--- config.mk ---
export PLATFORM = ihp-sg13g2
export DESIGN_NAME = muldiv_unit
export DESIGN_NICKNAME = d
export VERILOG_FILES = /design/src/rtl/muldiv_unit.sv
export SDC_FILE = /design/constraint.sdc
export NUM_CORES = 1
export LEC_CHECK = 0
export BUFFER_PORTS_ARGS = -buffer_cell sg13g2_buf_2
export CORE_ASPECT_RATIO = 1.5
export CORE_MARGIN = 24
export CORE_UTILIZATION = 56
export DETAILED_ROUTE_END_ITERATION = 8
export PLACE_DENSITY = 0.8
export SLEW_MARGIN = 10
export SYNTH_ARGS = -nofsm -noshare
export SYNTH_HDL_FRONTEND = slang
export SYNTH_SLANG_ARGS = --single-unit
--- constraint.sdc ---
create_clock -name clk -period 2.8 [get_ports clk]
set_input_delay 0.56 -clock clk [delete_from_list [all_inputs] [get_ports clk]]
set_output_delay 0.56 -clock clk [all_outputs]
set_load 0.005 [all_outputs]
--- src/rtl/muldiv_unit.sv ---
// Iterative multiply/divide unit with HI/LO result registers.
// Radix-2 shift-add multiply and restoring divide on operand magnitudes.
// Signs are applied in a final fix-up cycle.
//
// state | meaning
// ------+------------------------------------------------------------
// IDLE  | waiting for start; MTHI/MTLO writes accepted
// CALC  | one radix-2 step per cycle while the step counter is below 32;
//       | the cycle where the counter reads 32 hands off to FIX
// FIX   | sign correction; HI/LO written at this state's edge
// DONE  | one-cycle done pulse; MTHI/MTLO writes accepted, start ignored
module muldiv_unit #(
    parameter int XLEN = 32
) (
    input  logic            clk,
    input  logic            reset,
    input  logic            start,
    input  logic            op_div,
    input  logic            is_unsigned,
    input  logic [XLEN-1:0] op1,
    input  logic [XLEN-1:0] op2,
    input  logic            write_hi,
    input  logic            write_lo,
    input  logic [XLEN-1:0] wdata,
    output logic            busy,
    output logic            done,
    output logic            div_by_zero,
    output logic [XLEN-1:0] hi,
    output logic [XLEN-1:0] lo
);

    typedef enum logic [1:0] {
        IDLE = 2'd0,
        CALC = 2'd1,
        FIX  = 2'd2,
        DONE = 2'd3
    } state_t;

    localparam logic [5:0] STEPS = 6'(XLEN);

    state_t          state_q, state_d;
    logic [5:0]      cnt_q, cnt_d;
    // acc_hi holds the running partial product / remainder,
    // acc_lo the multiplier being consumed / quotient being built.
    logic [XLEN-1:0] acc_hi_q, acc_hi_d;
    logic [XLEN-1:0] acc_lo_q, acc_lo_d;
    logic [XLEN-1:0] mag2_q, mag2_d;
    logic            div_q, div_d;
    logic            neg_res_q, neg_res_d;
    logic            neg_rem_q, neg_rem_d;
    logic            dbz_q, dbz_d;
    logic [XLEN-1:0] hi_q, hi_d;
    logic [XLEN-1:0] lo_q, lo_d;

    logic [XLEN-1:0]   mag1, mag2;
    logic [XLEN:0]     mul_sum;
    logic [XLEN:0]     div_shift;
    logic [XLEN:0]     div_diff;
    logic [2*XLEN-1:0] product;
    logic [2*XLEN-1:0] product_fix;
    logic [XLEN-1:0]   quot_fix;
    logic [XLEN-1:0]   rem_fix;
    logic              op2_zero;

    // State register
    always_ff @(posedge clk) begin
        if (reset) state_q <= IDLE;
        else       state_q <= state_d;
    end

    // Datapath and result registers; reset drops any in-flight work
    always_ff @(posedge clk) begin
        if (reset) begin
            cnt_q     <= '0;
            acc_hi_q  <= '0;
            acc_lo_q  <= '0;
            mag2_q    <= '0;
            div_q     <= 1'b0;
            neg_res_q <= 1'b0;
            neg_rem_q <= 1'b0;
            dbz_q     <= 1'b0;
            hi_q      <= '0;
            lo_q      <= '0;
        end else begin
            cnt_q     <= cnt_d;
            acc_hi_q  <= acc_hi_d;
            acc_lo_q  <= acc_lo_d;
            mag2_q    <= mag2_d;
            div_q     <= div_d;
            neg_res_q <= neg_res_d;
            neg_rem_q <= neg_rem_d;
            dbz_q     <= dbz_d;
            hi_q      <= hi_d;
            lo_q      <= lo_d;
        end
    end

    // Next-state, iteration step and result/write selection
    always_comb begin
        state_d   = state_q;
        cnt_d     = cnt_q;
        acc_hi_d  = acc_hi_q;
        acc_lo_d  = acc_lo_q;
        mag2_d    = mag2_q;
        div_d     = div_q;
        neg_res_d = neg_res_q;
        neg_rem_d = neg_rem_q;
        dbz_d     = dbz_q;
        hi_d      = hi_q;
        lo_d      = lo_q;

        mag1     = (!is_unsigned && op1[XLEN-1]) ? -op1 : op1;
        mag2     = (!is_unsigned && op2[XLEN-1]) ? -op2 : op2;
        op2_zero = (op2 == '0);

        mul_sum   = {1'b0, acc_hi_q} + (acc_lo_q[0] ? {1'b0, mag2_q} : '0);
        // Remainder is always below the divisor, so the shifted value fits
        // in XLEN+1 bits and the MSB of the difference is a valid borrow.
        div_shift = {acc_hi_q, acc_lo_q[XLEN-1]};
        div_diff  = div_shift - {1'b0, mag2_q};

        product     = {acc_hi_q, acc_lo_q};
        product_fix = neg_res_q ? -product : product;
        quot_fix    = neg_res_q ? -acc_lo_q : acc_lo_q;
        rem_fix     = neg_rem_q ? -acc_hi_q : acc_hi_q;

        case (state_q)
            IDLE: begin
                if (write_hi) hi_d = wdata;
                if (write_lo) lo_d = wdata;
                if (start) begin
                    div_d     = op_div;
                    neg_res_d = !is_unsigned && (op1[XLEN-1] ^ op2[XLEN-1]);
                    neg_rem_d = !is_unsigned && op1[XLEN-1];
                    dbz_d     = op_div && op2_zero;
                    cnt_d     = '0;
                    if (op_div && op2_zero) begin
                        state_d = DONE;
                    end else begin
                        acc_hi_d = '0;
                        acc_lo_d = mag1;
                        mag2_d   = mag2;
                        state_d  = CALC;
                    end
                end
            end
            CALC: begin
                if (cnt_q == STEPS) begin
                    state_d = FIX;
                end else begin
                    cnt_d = cnt_q + 6'd1;
                    if (div_q) begin
                        if (!div_diff[XLEN]) begin
                            acc_hi_d = div_diff[XLEN-1:0];
                            acc_lo_d = {acc_lo_q[XLEN-2:0], 1'b1};
                        end else begin
                            acc_hi_d = div_shift[XLEN-1:0];
                            acc_lo_d = {acc_lo_q[XLEN-2:0], 1'b0};
                        end
                    end else begin
                        acc_hi_d = mul_sum[XLEN:1];
                        acc_lo_d = {mul_sum[0], acc_lo_q[XLEN-1:1]};
                    end
                end
            end
            FIX: begin
                if (div_q) begin
                    lo_d = quot_fix;
                    hi_d = rem_fix;
                end else begin
                    hi_d = product_fix[2*XLEN-1:XLEN];
                    lo_d = product_fix[XLEN-1:0];
                end
                state_d = DONE;
            end
            DONE: begin
                if (write_hi) hi_d = wdata;
                if (write_lo) lo_d = wdata;
                state_d = IDLE;
            end
            default: state_d = IDLE;
        endcase
    end

    assign busy        = (state_q == CALC) || (state_q == FIX);
    assign done        = (state_q == DONE);
    assign div_by_zero = (state_q == DONE) && dbz_q;
    assign hi          = hi_q;
    assign lo          = lo_q;

endmodule
# [Word-level counts from Yosys, hierarchy flattened]
# Cells that the tools add are included.
# Widths: inputs -> output; s select.
[word_totals] regBits=172 out_inout_bits=67 elab_cells=81
[op_classes] n_addsub=8 eq_ne=10 muxes=31 n_bitwise=2 n_reduce_logical=19
[op_table] op="$mux 32" n=18
[op_table] op="$pmux 32 s2" n=4
[op_table] op="$neg 32->32" n=4
[op_table] op="$mux 64" n=1
[op_table] op="$neg 64->64" n=1
[op_table] op="$add 32x32->33" n=1
[op_table] op="$sub 33x32->33" n=1
[op_table] op="$logic_not 32->1" n=1
[op_table] op="$mux 6" n=2
[op_table] op="$pmux 6 s2" n=1
[op_table] op="$ne 2x2->1 const B" n=4
[op_table] op="$pmux 2 s4" n=1
[op_table] op="$reduce_and 2->1" n=4
[op_table] op="$add 6x1->6 const B" n=1
[op_table] op="$eq 6x6->1 const B" n=1
[op_table] op="$mux 2" n=3
[op_table] op="$reduce_and 3->1" n=2
[op_table] op="$logic_and 1x1->1" n=5
[op_table] op="$eq 2x2->1 const B" n=2
[op_table] op="$ne 2x1->1 const B" n=2
[op_table] op="$reduce_and 4->1" n=1
[op_table] op="$reduce_bool 2->1" n=2
[op_table] op="$eq 2x1->1 const B" n=1
[op_table] op="$logic_not 2->1" n=1
[op_table] op="6 further kinds" n=6

# [Depth between registers and ports, before layout]
# Gate-level depths: netlist of run 1.
[depth] depth_word=6 depth_mapped=22

# [Least setup slack after synthesis of run 1]
# No wires, ideal clock.
[synth_path] path_kind="input port to flip-flop" from="input port op2[1]" to="register acc_hi_q[24]" setup_time_ns=0.128 t_arrival_ns=2.884 required_time_ns=2.672 setup_slack_ns=-0.213 cell_stages=20 n_path_buf=6 path_cell_list="buf_4 or4_1 buf_4 nor4_2 nand4_1 nor4_2 nand4_1 nor4_2 nand4_1 nor3_2 and3_2 nand2b_2 buf_8 nand2_2 buf_4 nor2_2 buf_8 buf_16 a22oi_1 o21ai_1"
[synth_via] elab_chain_len=4
[synth_rtl] element="start: declaration" line_no="21" source="input logic [XLEN-1:0] op2,"
[synth_rtl] element="$logic_not 32->1" line_no="114" source="op2_zero = (op2 == '0);"
[synth_rtl] element="$logic_and 1x1->1" line_no="137" source="if (op_div && op2_zero) begin"
[synth_rtl] element="$ne 2x2->1 (no source line)"
[synth_rtl] element="$reduce_and 4->1 (no source line)"
[synth_rtl] element="end signal: assignment" line_no="86" source="acc_hi_q <= acc_hi_d;"
[synth_rtl] element="end: declaration" line_no="45" source="logic [XLEN-1:0] acc_hi_q, acc_hi_d;"
# Every way passes these cells.
# A chain may end at the register's enable or synchronous reset.

# [Worst setup path after layout of run 1]
[layout_path] from="register mag2_q[1]" to="register acc_hi_q[22]"
[layout_via] elab_chain_len=5
[layout_rtl] element="start: declaration" line_no="47" source="logic [XLEN-1:0] mag2_q, mag2_d;"
[layout_rtl] element="start signal: assignment" line_no="88" source="mag2_q <= mag2_d;"
[layout_rtl] element="$sub 33x32->33 / $mux 32 (equally long branches)" line_no="120, 116"
[layout_rtl] element="$mux 32 / $add 32x32->33 (equally long branches)" line_no="153, 116"
[layout_rtl] element="$mux 32 *" line_no="152" source="if (div_q) begin"
[layout_rtl] element="$mux 32 *" line_no="148" source="if (cnt_q == STEPS) begin"
[layout_rtl] element="$pmux 32 s2 *" line_no="127" source="case (state_q)"
# Every way passes the cells marked *; elsewhere a longest branch is shown, timed or not. The select of a mux whose other input is x is not followed.

==> results of run 1 <==
-- tightest hold or removal path: cells and delay by family (launching register included) --
family	cells	cell delay, ps
AO/OA/AOI/OAI	1	50
flip-flops	1	170
AND/OR/NAND/NOR	1	40
-- logic make-up (layout without fill, tap and decap cells) --
group / count (synthesis) / in the layout
other cells: 1 / 172
mux: 20 / 20
simple gates: 946 / 946
compound gates: 577 / 577
xor+xnor: 244 / 244
flops: 172 / 172
buf+inv: 361 / 711
-- cell type report --
cell class	count	area, um^2
Timing Repair Buffer	582	5020
Multi-Input combinational cell	1787	17800
Tie cell	172	1250
Inverter	68	383
Fill cell	2493	15900
Clock inverter	12	65.3
Clock buffer	49	1500
Sequential cell	172	8440
-- layout by cell type (no fill, tap or decap), types with 13 or more instances in the layout --
| master | instances |
|---|---|
| sg13g2_nor2b_1 | 45 |
| sg13g2_nor3_1 | 62 |
| sg13g2_nor2_1 | 316 |
| sg13g2_xor2_1 | 74 |
| sg13g2_nand3b_1 | 13 |
| sg13g2_or2_1 | 29 |
| sg13g2_inv_1 | 79 |
| sg13g2_nand4_1 | 16 |
| sg13g2_o21ai_1 | 201 |
| sg13g2_and2_1 | 40 |
| sg13g2_nand2_1 | 223 |
| sg13g2_nand2_2 | 24 |
| sg13g2_a21o_1 | 26 |
| sg13g2_buf_16 | 20 |
| sg13g2_buf_2 | 197 |
| sg13g2_nand2b_1 | 62 |
| sg13g2_xnor2_1 | 170 |
| sg13g2_dfrbpq_1 | 165 |
| sg13g2_nor4_1 | 20 |
| sg13g2_tiehi | 172 |
| sg13g2_mux2_1 | 20 |
| sg13g2_nand3_1 | 45 |
| sg13g2_buf_1 | 359 |
| sg13g2_a22oi_1 | 52 |
| sg13g2_a221oi_1 | 57 |
| sg13g2_a21oi_1 | 233 |
| sg13g2_buf_8 | 47 |
-- metal layers --
| layer | vias to the layer above | routed length, um |
|---|---|---|
| Metal5 | - | 74 |
| Metal4 | 20 | 11800 |
| Metal2 | 8430 | 41000 |
| Metal3 | 1358 | 28300 |
| Metal1 | 8736 | - |
-- repair_timing --
action,in CTS,in global routing
setup buffers,63,21
setup endpoints to repair,34,45
cloned,0,0
gates resized for setup,40,40
pin swaps,21,30
-- state kept, by name, summed over array words and instances (netlist names) --
register / count
dbz_q: 1
acc_lo_q: 32
mag2_q: 32
lo: 32
cnt_q: 6
state_q: 2
acc_hi_q: 32
hi: 32
neg_res_q: 1
neg_rem_q: 1
div_q: 1
-- worst min path at each step --
stage	slack (ps)	to
2_1_floorplan	280	dbz_q
3_3_place_gp	290	hi[25]
3_5_place_dp	290	hi[0]
4_1_cts	290	hi[25]
5_1_grt	310	hi[25]
6_report	290	hi[0]
-- per-stage QoR --
stage | std cells | power (mW) | worst slack, ps | hold slack (ps) | TNS [ps]
global placement | 2714 | 4.96 | -121 | 287 | -5620
CTS | 2838 | 7.60 | -28.4 | 295 | -331
floorplan | 2492 | 4.56 | -161 | 277 | -5540
finish | 2842 | 7.68 | -245 | 292 | -5810
detailed placement | 2714 | 5.00 | -244 | 288 | -13240
global route | 2842 | 7.93 | -360 | 309 | -10280
-- power groups by stage --
stage | combinational, mW | clock (mW) | sequential (mW)
3_3_place_gp | 1.30 | 0 | 3.65
6_report | 1.47 | 2.57 | 3.64
5_1_grt | 1.60 | 2.68 | 3.65
3_5_place_dp | 1.34 | 0 | 3.66
4_1_cts | 1.39 | 2.57 | 3.63
2_1_floorplan | 0.988 | 0 | 3.57
==> results.toml, run 1 <==
[synthesis]
synth_top_area_share_pct = 29.4
synthFlopType = "sg13g2_dfrbpq_1"
compound_gate_portion_of_the_synthesized_area_pct = 20.0
synthTopCellsByCount = "318 x sg13g2_nor2_1, 248 x sg13g2_buf_1, 246 x sg13g2_nand2_1"
netlist_top_cells_area = "sg13g2_dfrbpq_1 29%, sg13g2_xnor2_1 8.6%, sg13g2_nor2_1 8.0%"
yosys.cell_count.top_type = "sg13g2_nor2_1"
post_synth_instance_area_mm2 = 0.0287
post_synth_and_or_nand_nor_area_fraction_pct = 27.6
ys_warn_count = 1
netlist.top_cell.by_area = "sg13g2_dfrbpq_1"
synthDistinctLibCells = 37
yosysSeqAreaShare_pct = 29.4
syn_avg_cell_area_um2 = 12.4
xor_xnor_share_of_the_synthesized_area_pct = 12.3
synthCells = 2321
dominant_combinational_cell_family_by_area_after_synthesis = "simple AND/OR/NAND/NOR gates"
synth_seq_cells = 172
synth_mux_area_share_pct = 1.26

[setup_path]
end_kind = "register"
worst_path_max_delay_cell = "sg13g2_a221oi_1"
rr_startpoint = "mag2_q[1]"
cp_startpoint = "mag2_q[1]"
r2r_end = "acc_hi_q[22]"
crit_path_max_incr_delay_ps = 260
timing_worst_setup_path_type = "register to register"
critPathArrivalTime_ps = 3310
cp.depth = 21
worstSetupStartpointType = "register"
cp_common_cell = "sg13g2_buf_2"
required_ps = 3060
critPathBufInv = 8
worst_r2r_path_depth = 21
crit_path_cell_trace = "nand2b_1 -> a21o_1 -> a221oi_1 -> buf_2 -> a221oi_1 -> buf_4 -> o21ai_1 -> buf_2 -> o21ai_1 -> a221oi_1 -> buf_2 -> nor4_2 -> nor3_2 -> mux2_1 -> nor4_2 -> buf_2 -> buf_8 -> buf_2 -> buf_8 -> nand4_1 -> nand3_1"
critical_path_peak_fanout = 7
path_delay_family = "buffers and inverters"
critPathCapture = "acc_hi_q[22]"
setup.reg_to_reg.worst_slack_ps = -240

[finish]
nets = 2935
antenna_cells_inserted = 0
summed_area_of_non_filler_cells_in_the_final_layout_mm2 = 0.0344
drive_above_1_share_pct = 12.0
area_delta_synth_final_pct = 20.0
postLayoutCoreUtil_pct = 68.5

[global_route]
antenna_violations_before_repair = 0
global_route.overflow_total = 0
largest_net_degree_at_the_start_of_global_routing = 17
number_of_global_route_vias_before_repair = 17086
groute.usage.overall_pct = 14.0
grt_first_pass_wirelength_um = 122000
gr-max-usage-layer = "Metal2"
gr-usage-metal3_pct = 16.9
groute.layer.metal2.usage_pct = 37.9
use_metal4_pct = 3.68

[drt]
route.detailed.drc = 0
finalWirelength_um = 81100
routedWlPerCell_um = 28.5
num_vias = 18544
ant_nets = 0
dr.first_iter.drc_count = 1824
via_to_cell_ratio = 6.52
drtPass1Iterations = 5

[sta]
timing.final.ws_setup_ps = -245
worst_pin_slew_ps = 461
min_period_over_period_pct = 109
timing_hold_violations_final = 0
finalMaxSlewViolations = 0
clock.fmax_mhz = 328
slew_headroom_pct = 81.6
report.final.setup_viol = 32
drv_fanout = 1
layout_min_cycle_time_ps = 3040
rsz0062_at_grt = "true"
final.setup_skew_ps = 7.08

[die]
tapcell.inserted = 0
dieArea_mm2 = 0.0757
std_cell_rows = 72
start_util_pct = 57.0
ios = 170
core_area_mm2 = 0.0503
die_h_um = 325
die_x_um = 233

[outcome]
status = "finished, violations left"
violations = "fanout limit, setup timing"

[placed_design]
dp_hpwl_um = 65400
globalplace.congestion = 0.595
total_placed_instance_area_mm2 = 0.0319
i_o_buffers = 169

[power_and_ir_drop]
power.density_cell_area_mw_per_mm2 = 223
power.sequential.fraction_pct = 47.3
total_leakage_power_nw = 1190
power.switching_mw = 1.84
power_report.internal_total_mw = 5.84
p_comb_share_pct = 19.1
sw_share_pct = 24.0
vdd_ir_drop_max_v = 0.00960
clock_power_share_pct = 33.5

[clock_network]
clock_tree_from_tritoncts = "built"
clk_root_buf = "sg13g2_buf_8"
cts.reportedPaths.clkPinSlew_ps = 30
cts_sinks = 172
cts.hold.buffers_added = 0
clock_latency_on_the_worst_skew_pair_ps = 390
cts.path.max_buffers = 3
cts_max_level = 5
cts_inserted_buffers = 49

[hold_path]
hold_path_depth = 2
holdCritPathClass = "register to register"
worst_hold_startpoint = "hi[0]"

[run]
cap_violations = 0
No activity file was read; power rests on OpenSTA's default activity.
==> run 2: changes to the inputs <==
--- a/config.mk
+++ b/config.mk
@@ -5,12 +5,13 @@
 export SDC_FILE = /design/constraint.sdc
 export NUM_CORES = 1
 export LEC_CHECK = 0
+export ABC_AREA = 1
 export BUFFER_PORTS_ARGS = -buffer_cell sg13g2_buf_2
 export CORE_ASPECT_RATIO = 1.5
 export CORE_MARGIN = 24
-export CORE_UTILIZATION = 56
+export CORE_UTILIZATION = 55
 export DETAILED_ROUTE_END_ITERATION = 8
-export PLACE_DENSITY = 0.8
+export PLACE_DENSITY = 0.79
 export SLEW_MARGIN = 10
 export SYNTH_ARGS = -nofsm -noshare
 export SYNTH_HDL_FRONTEND = slang
==> results.toml, run 2 <==
[outcome]
status = "finished, violations left"
violations = "fanout limit, setup timing"

[drt]
num_vias = 19123
routedWlPerCell_um = 24.4
dr.first_iter.drc_count = 1644
via_to_cell_ratio = 6.06
drtPass1Iterations = 5
ant_nets = 0
finalWirelength_um = 76800
route.detailed.drc = 0

[placed_design]
dp_slack_ps = -1140
i_o_buffers = 169
dp_hpwl_um = 55800
globalplace.congestion = 0.553
total_placed_instance_area_mm2 = 0.0315

[sta]
layout_min_cycle_time_ps = 4080
rsz0062_at_grt = "true"
worst_pin_slew_ps = 492
report.final.setup_viol = 138
min_period_over_period_pct = 146
drv_fanout = 1
slew_headroom_pct = 80.4
finalMaxSlewViolations = 0
timing.final.ws_setup_ps = -1280
final.hold.worst_slack_ps = 296
timing_hold_violations_final = 0
final.setup_skew_ps = 16.7
clock.fmax_mhz = 245

[finish]
postLayoutCoreUtil_pct = 78.1
drive_above_1_share_pct = 15.4
layout_common_cells = "647 x sg13g2_buf_1, 331 x sg13g2_a21oi_1, 277 x sg13g2_nand2_1"
mostFrequentLayoutCell = "sg13g2_buf_1"
nets = 3247
area_delta_synth_final_pct = 39.8
antenna_cells_inserted = 0
summed_area_of_non_filler_cells_in_the_final_layout_mm2 = 0.0360

[synthesis]
ys_warn_count = 1
post_synth_and_or_nand_nor_area_fraction_pct = 27.2
xor_xnor_share_of_the_synthesized_area_pct = 5.08
synth_seq_cells = 172
post_synth_instance_area_mm2 = 0.0257
synth_top_area_share_pct = 32.7
dominant_combinational_cell_family_by_area_after_synthesis = "simple AND/OR/NAND/NOR gates"
synthDistinctLibCells = 33
yosysSeqAreaShare_pct = 32.7
netlist.top_cell.by_area = "sg13g2_dfrbpq_1"
compound_gate_portion_of_the_synthesized_area_pct = 24.6
syn_avg_cell_area_um2 = 11.7
synthCells = 2193
synthTopCellsByCount = "391 x sg13g2_a21oi_1, 321 x sg13g2_nand2_1, 249 x sg13g2_o21ai_1"
synthFlopType = "sg13g2_dfrbpq_1"
netlist_top_cells_area = "sg13g2_dfrbpq_1 33%, sg13g2_a21oi_1 14%, sg13g2_nand2_1 9.1%"
yosys.cell_count.top_type = "sg13g2_a21oi_1"
synth_mux_area_share_pct = 0

[die]
ios = 170
die_x_um = 225
die_h_um = 313
dieArea_mm2 = 0.0703
tapcell.inserted = 0
start_util_pct = 55.9
std_cell_rows = 69
core_area_mm2 = 0.0461

[global_route]
global_route.overflow_total = 0
groute.usage.overall_pct = 14.1
largest_net_degree_at_the_start_of_global_routing = 17
number_of_global_route_vias_before_repair = 17592
antenna_violations_before_repair = 0
grt_first_pass_wirelength_um = 117000

[setup_path]
crit_path_max_incr_delay_ps = 190
end_kind = "register"
rr_startpoint = "acc_lo_q[1]"
required_ps = 3040
cp_common_cell = "sg13g2_nor2_2"
worst_path_max_delay_cell = "sg13g2_dfrbpq_2"
worst_r2r_path_depth = 45
critical_path_peak_fanout = 4
timing_worst_setup_path_type = "register to register"
worstSetupStartpointType = "register"
setup.reg_to_reg.worst_slack_ps = -1280
r2r_end = "hi[25]"
critPathArrivalTime_ps = 4330

[clock_network]
clk_root_buf = "sg13g2_buf_8"
cts_inserted_buffers = 49
cts.path.max_buffers = 3
clock_latency_on_the_worst_skew_pair_ps = 390
cts_max_level = 5
cts.hold.buffers_added = 0
cts_sinks = 172
clock_tree_from_tritoncts = "built"
cts.reportedPaths.clkPinSlew_ps = 30

[run]
cap_violations = 0

[power_and_ir_drop]
vdd_ir_drop_max_v = 0.00725
total_leakage_power_nw = 898
power.density_cell_area_mw_per_mm2 = 245
total_power_mw = 8.82

[hold_path]
holdCritPathClass = "register to register"
hold_crit_endpoint = "lo[0]"
hold_path_depth = 2
worst_hold_startpoint = "lo[0]"
run 2: changes by cell type after synthesis, moves of 81 or more:
cell / previous run / this run
sg13g2_nand3_1: 45 / 126
sg13g2_buf_1: 248 / 149
sg13g2_inv_1: 68 / 233
sg13g2_a21oi_1: 240 / 391
sg13g2_nor2_1: 318 / 175
sg13g2_xnor2_1: 170 / 63
run 2: worst max-delay path by stage:
stage / startpoint / endpoint / slack, ps / cells after the start
2_1_floorplan: op2[0] / acc_lo_q[11] / -770 / 39
3_3_place_gp: op2[0] / acc_hi_q[7] / -1030 / 37
3_5_place_dp: op2[0] / acc_lo_q[1] / -1140 / 38
4_1_cts: acc_lo_q[1] / hi[25] / -990 / 44
5_1_grt: acc_lo_q[1] / hi[25] / -1550 / 45
6_report: acc_lo_q[1] / hi[25] / -1280 / 45
run 2: critical path: cells and delay by family (launching register included):
family	cells	cell delay, ps
compound gates	3	310
buf+inv	6	330
flops	1	190
simple gates	36	3100
run 2: kinds of logic (layout without fill, tap and decap cells):
| family | count (synthesis) | after routing |
|---|---|---|
| XOR/XNOR | 90 | 90 |
| flip-flops | 172 | 172 |
| other | 1 | 172 |
| AND/OR/NAND/NOR | 838 | 838 |
| AO/OA/AOI/OAI | 685 | 685 |
| buffers and inverters | 407 | 1197 |
run 2: where the power goes:
group,internal [mW],total (mW),switching (mW)
registers,3.67,3.82,0.146
logic,1.04,2.42,1.38
clock network,1.71,2.58,0.870
run 2: final cells by class:
type                            count  area [um^2]
Fill cell                        1987        10100
Clock buffer                       49         1500
Multi-Input combinational cell   1613        15200
Timing Repair Buffer              898         8160
Tie cell                          172         1250
Sequential cell                   172         8430
Inverter                          238         1370
Clock inverter                     12         65.3
run 2: per-layer routing:
layer   global-route usage [%]  wire (um)  up-vias
Metal5                       0        153        -
Metal2                    37.6      37700     8571
Metal1                       -          -     9163
Metal3                    18.4      28500     1371
Metal4                    3.07      10500       18
run 2: repair_timing:
action                     4_1_cts  5_1_grt
setup buffers                  286       54
setup endpoints to repair      134      140
pin swaps                       45       80
gates resized for setup         51      148
run 2: per-stage QoR:
stage               TNS (ps)  std cells
detailed placement   -128550       2880
global placement     -114070       2879
finish               -127760       3154
CTS                   -69000       3227
floorplan             -82220       2364
global route         -156960       3154
==> run 3: changes to the inputs <==
--- a/config.mk
+++ b/config.mk
@@ -12,6 +12,7 @@
 export CORE_UTILIZATION = 55
 export DETAILED_ROUTE_END_ITERATION = 8
 export PLACE_DENSITY = 0.79
+export RECOVER_POWER = 50
 export SLEW_MARGIN = 10
 export SYNTH_ARGS = -nofsm -noshare
 export SYNTH_HDL_FRONTEND = slang
==> results.toml, run 3 (synthesized netlist as in run 2, its figures left out) <==
[finish]
final.fill_count = 2017
layout_common_cells = "694 x sg13g2_buf_1, 331 x sg13g2_a21oi_1, 277 x sg13g2_nand2_1"
antenna_cells_inserted = 0
mostFrequentLayoutCell = "sg13g2_buf_1"
nets = 3247
area_delta_synth_final_pct = 39.5
postLayoutCoreUtil_pct = 77.9
drive_above_1_share_pct = 13.9
final_cells = 3154

[clock_network]
cts_sinks = 172
cts_inserted_buffers = 49
clock_tree_from_tritoncts = "built"
clk_root_buf = "sg13g2_buf_8"
cts.path.max_buffers = 3
cts.reportedPaths.clkPinSlew_ps = 30
cts.hold.buffers_added = 0
clock_latency_on_the_worst_skew_pair_ps = 390
cts_max_level = 5

[setup_path]
cp_common_cell = "sg13g2_nor2_2"
required_ps = 3040
end_kind = "register"
critPathArrivalTime_ps = 4320
crit_path_max_incr_delay_ps = 190
timing_worst_setup_path_type = "register to register"
worst_path_max_delay_cell = "sg13g2_dfrbpq_2"
critical_path_peak_fanout = 4
worstSetupStartpointType = "register"

[sta]
drv_fanout = 1
report.final.setup_viol = 138
slew_headroom_pct = 79.7
rsz0062_at_grt = "true"
layout_min_cycle_time_ps = 4080
timing.final.ws_setup_ps = -1280
min_period_over_period_pct = 146
final.setup_skew_ps = 17.6
worst_pin_slew_ps = 509
clock.fmax_mhz = 245
finalMaxSlewViolations = 0
timing_hold_violations_final = 0

[global_route]
largest_net_degree_at_the_start_of_global_routing = 17
global_route.overflow_total = 0
grt_first_pass_wirelength_um = 117000
number_of_global_route_vias_before_repair = 17592
groute.usage.overall_pct = 14.1
antenna_violations_before_repair = 0

[outcome]
status = "finished, violations left"
violations = "fanout limit, setup timing"

[power_and_ir_drop]
p_comb_share_pct = 27.3
power.density_cell_area_mw_per_mm2 = 245
vdd_ir_drop_max_v = 0.00841
sw_share_pct = 27.1
total_power_mw = 8.80
power.switching_mw = 2.39
total_leakage_power_nw = 896
power.sequential.fraction_pct = 43.4
power_report.internal_total_mw = 6.41
clock_power_share_pct = 29.3

[die]
std_cell_rows = 69
core_area_mm2 = 0.0461
ios = 170
tapcell.inserted = 0
die_x_um = 225
dieArea_mm2 = 0.0703
die_h_um = 313
start_util_pct = 55.9

[drt]
dr.first_iter.drc_count = 1609
ant_nets = 0
detailroute.wirelength.metal4_um = 11000
finalWirelength_um = 76800
drtPass1Iterations = 5
detailroute.wirelength.metal3_um = 28400
routedWlPerCell_um = 24.3
metal2Wirelength_um = 37200
route.detailed.drc = 0
via_to_cell_ratio = 6.04
num_vias = 19057

[run]
cap_violations = 0

[placed_design]
globalplace.congestion = 0.553
placed_cells = 2880
dp_hpwl_um = 55800
i_o_buffers = 169

[hold_path]
holdCritPathClass = "register to register"
## run 3: cell types whose count changed in the layout (fill, tap and decap cells not counted)
cell,delta
sg13g2_buf_2,-47
sg13g2_buf_1,+47
## run 3: path summary, 6_finish.rpt
kind | startpoint | endpoint | slack, ps | cells past startpoint
setup / recovery | acc_lo_q[1] | hi[25] | -1280 | 45
hold / removal | lo[0] | lo[0] | 290 | 2
setup reg to reg | acc_lo_q[1] | hi[25] | -1280 | 45
hold reg to reg | lo[0] | lo[0] | 290 | 2
## run 3: final cells by class
cell class                      instances  area, um^2  share of cell area (%)
Sequential cell                       172        8430                    23.5
Clock inverter                         12        65.3                   0.182
Inverter                              238        1370                    3.81
Clock buffer                           49        1500                    4.19
Tie cell                              172        1250                    3.48
Timing Repair Buffer                  898        8070                    22.5
Multi-Input combinational cell       1613       15200                    42.4
## run 3: per-stage QoR
stage	setup TNS, ps	hold slack (ps)	setup WS (ps)	cell area [um^2]
detailed placement	-128550	286	-1140	31500
floorplan	-82220	268	-771	27500
global placement	-114070	280	-1030	31500
global route	-156970	316	-1550	35900
finish	-128140	295	-1280	35900
CTS	-69000	295	-992	35400
## run 3: power groups by stage
stage                     clock (mW)  combinational, mW  sequential (mW)
after floorplan                    0               1.31             3.77
after global placement             0               1.94             3.83
after detailed placement           0               2.01             3.84
after CTS                       2.58               2.12             3.81
after global routing            2.71               2.63             3.84
final                           2.58               2.40             3.82
## run 3: routing by layer
layer	vias up	GRT usage [%]	part of all wire, %
Metal1	9169	-	-
Metal2	8484	37.6	48
Metal3	1378	18.4	37
Metal4	26	3.07	14
Metal5	-	0	0.24
## run 3: worst max-delay path, delay by kind of cell, from the launching register on
kind | cells | cell delay [ps]
compound gates | 3 | 310
buf+inv | 6 | 340
simple gates | 36 | 3110
flops | 1 | 190
## run 3: repair_timing
item	4_1_cts	5_1_grt
setup buffers	286	54
gates resized for setup	51	148
endpoints found under the hold margin	0	0
setup endpoints to repair	134	140
pin swaps	45	80
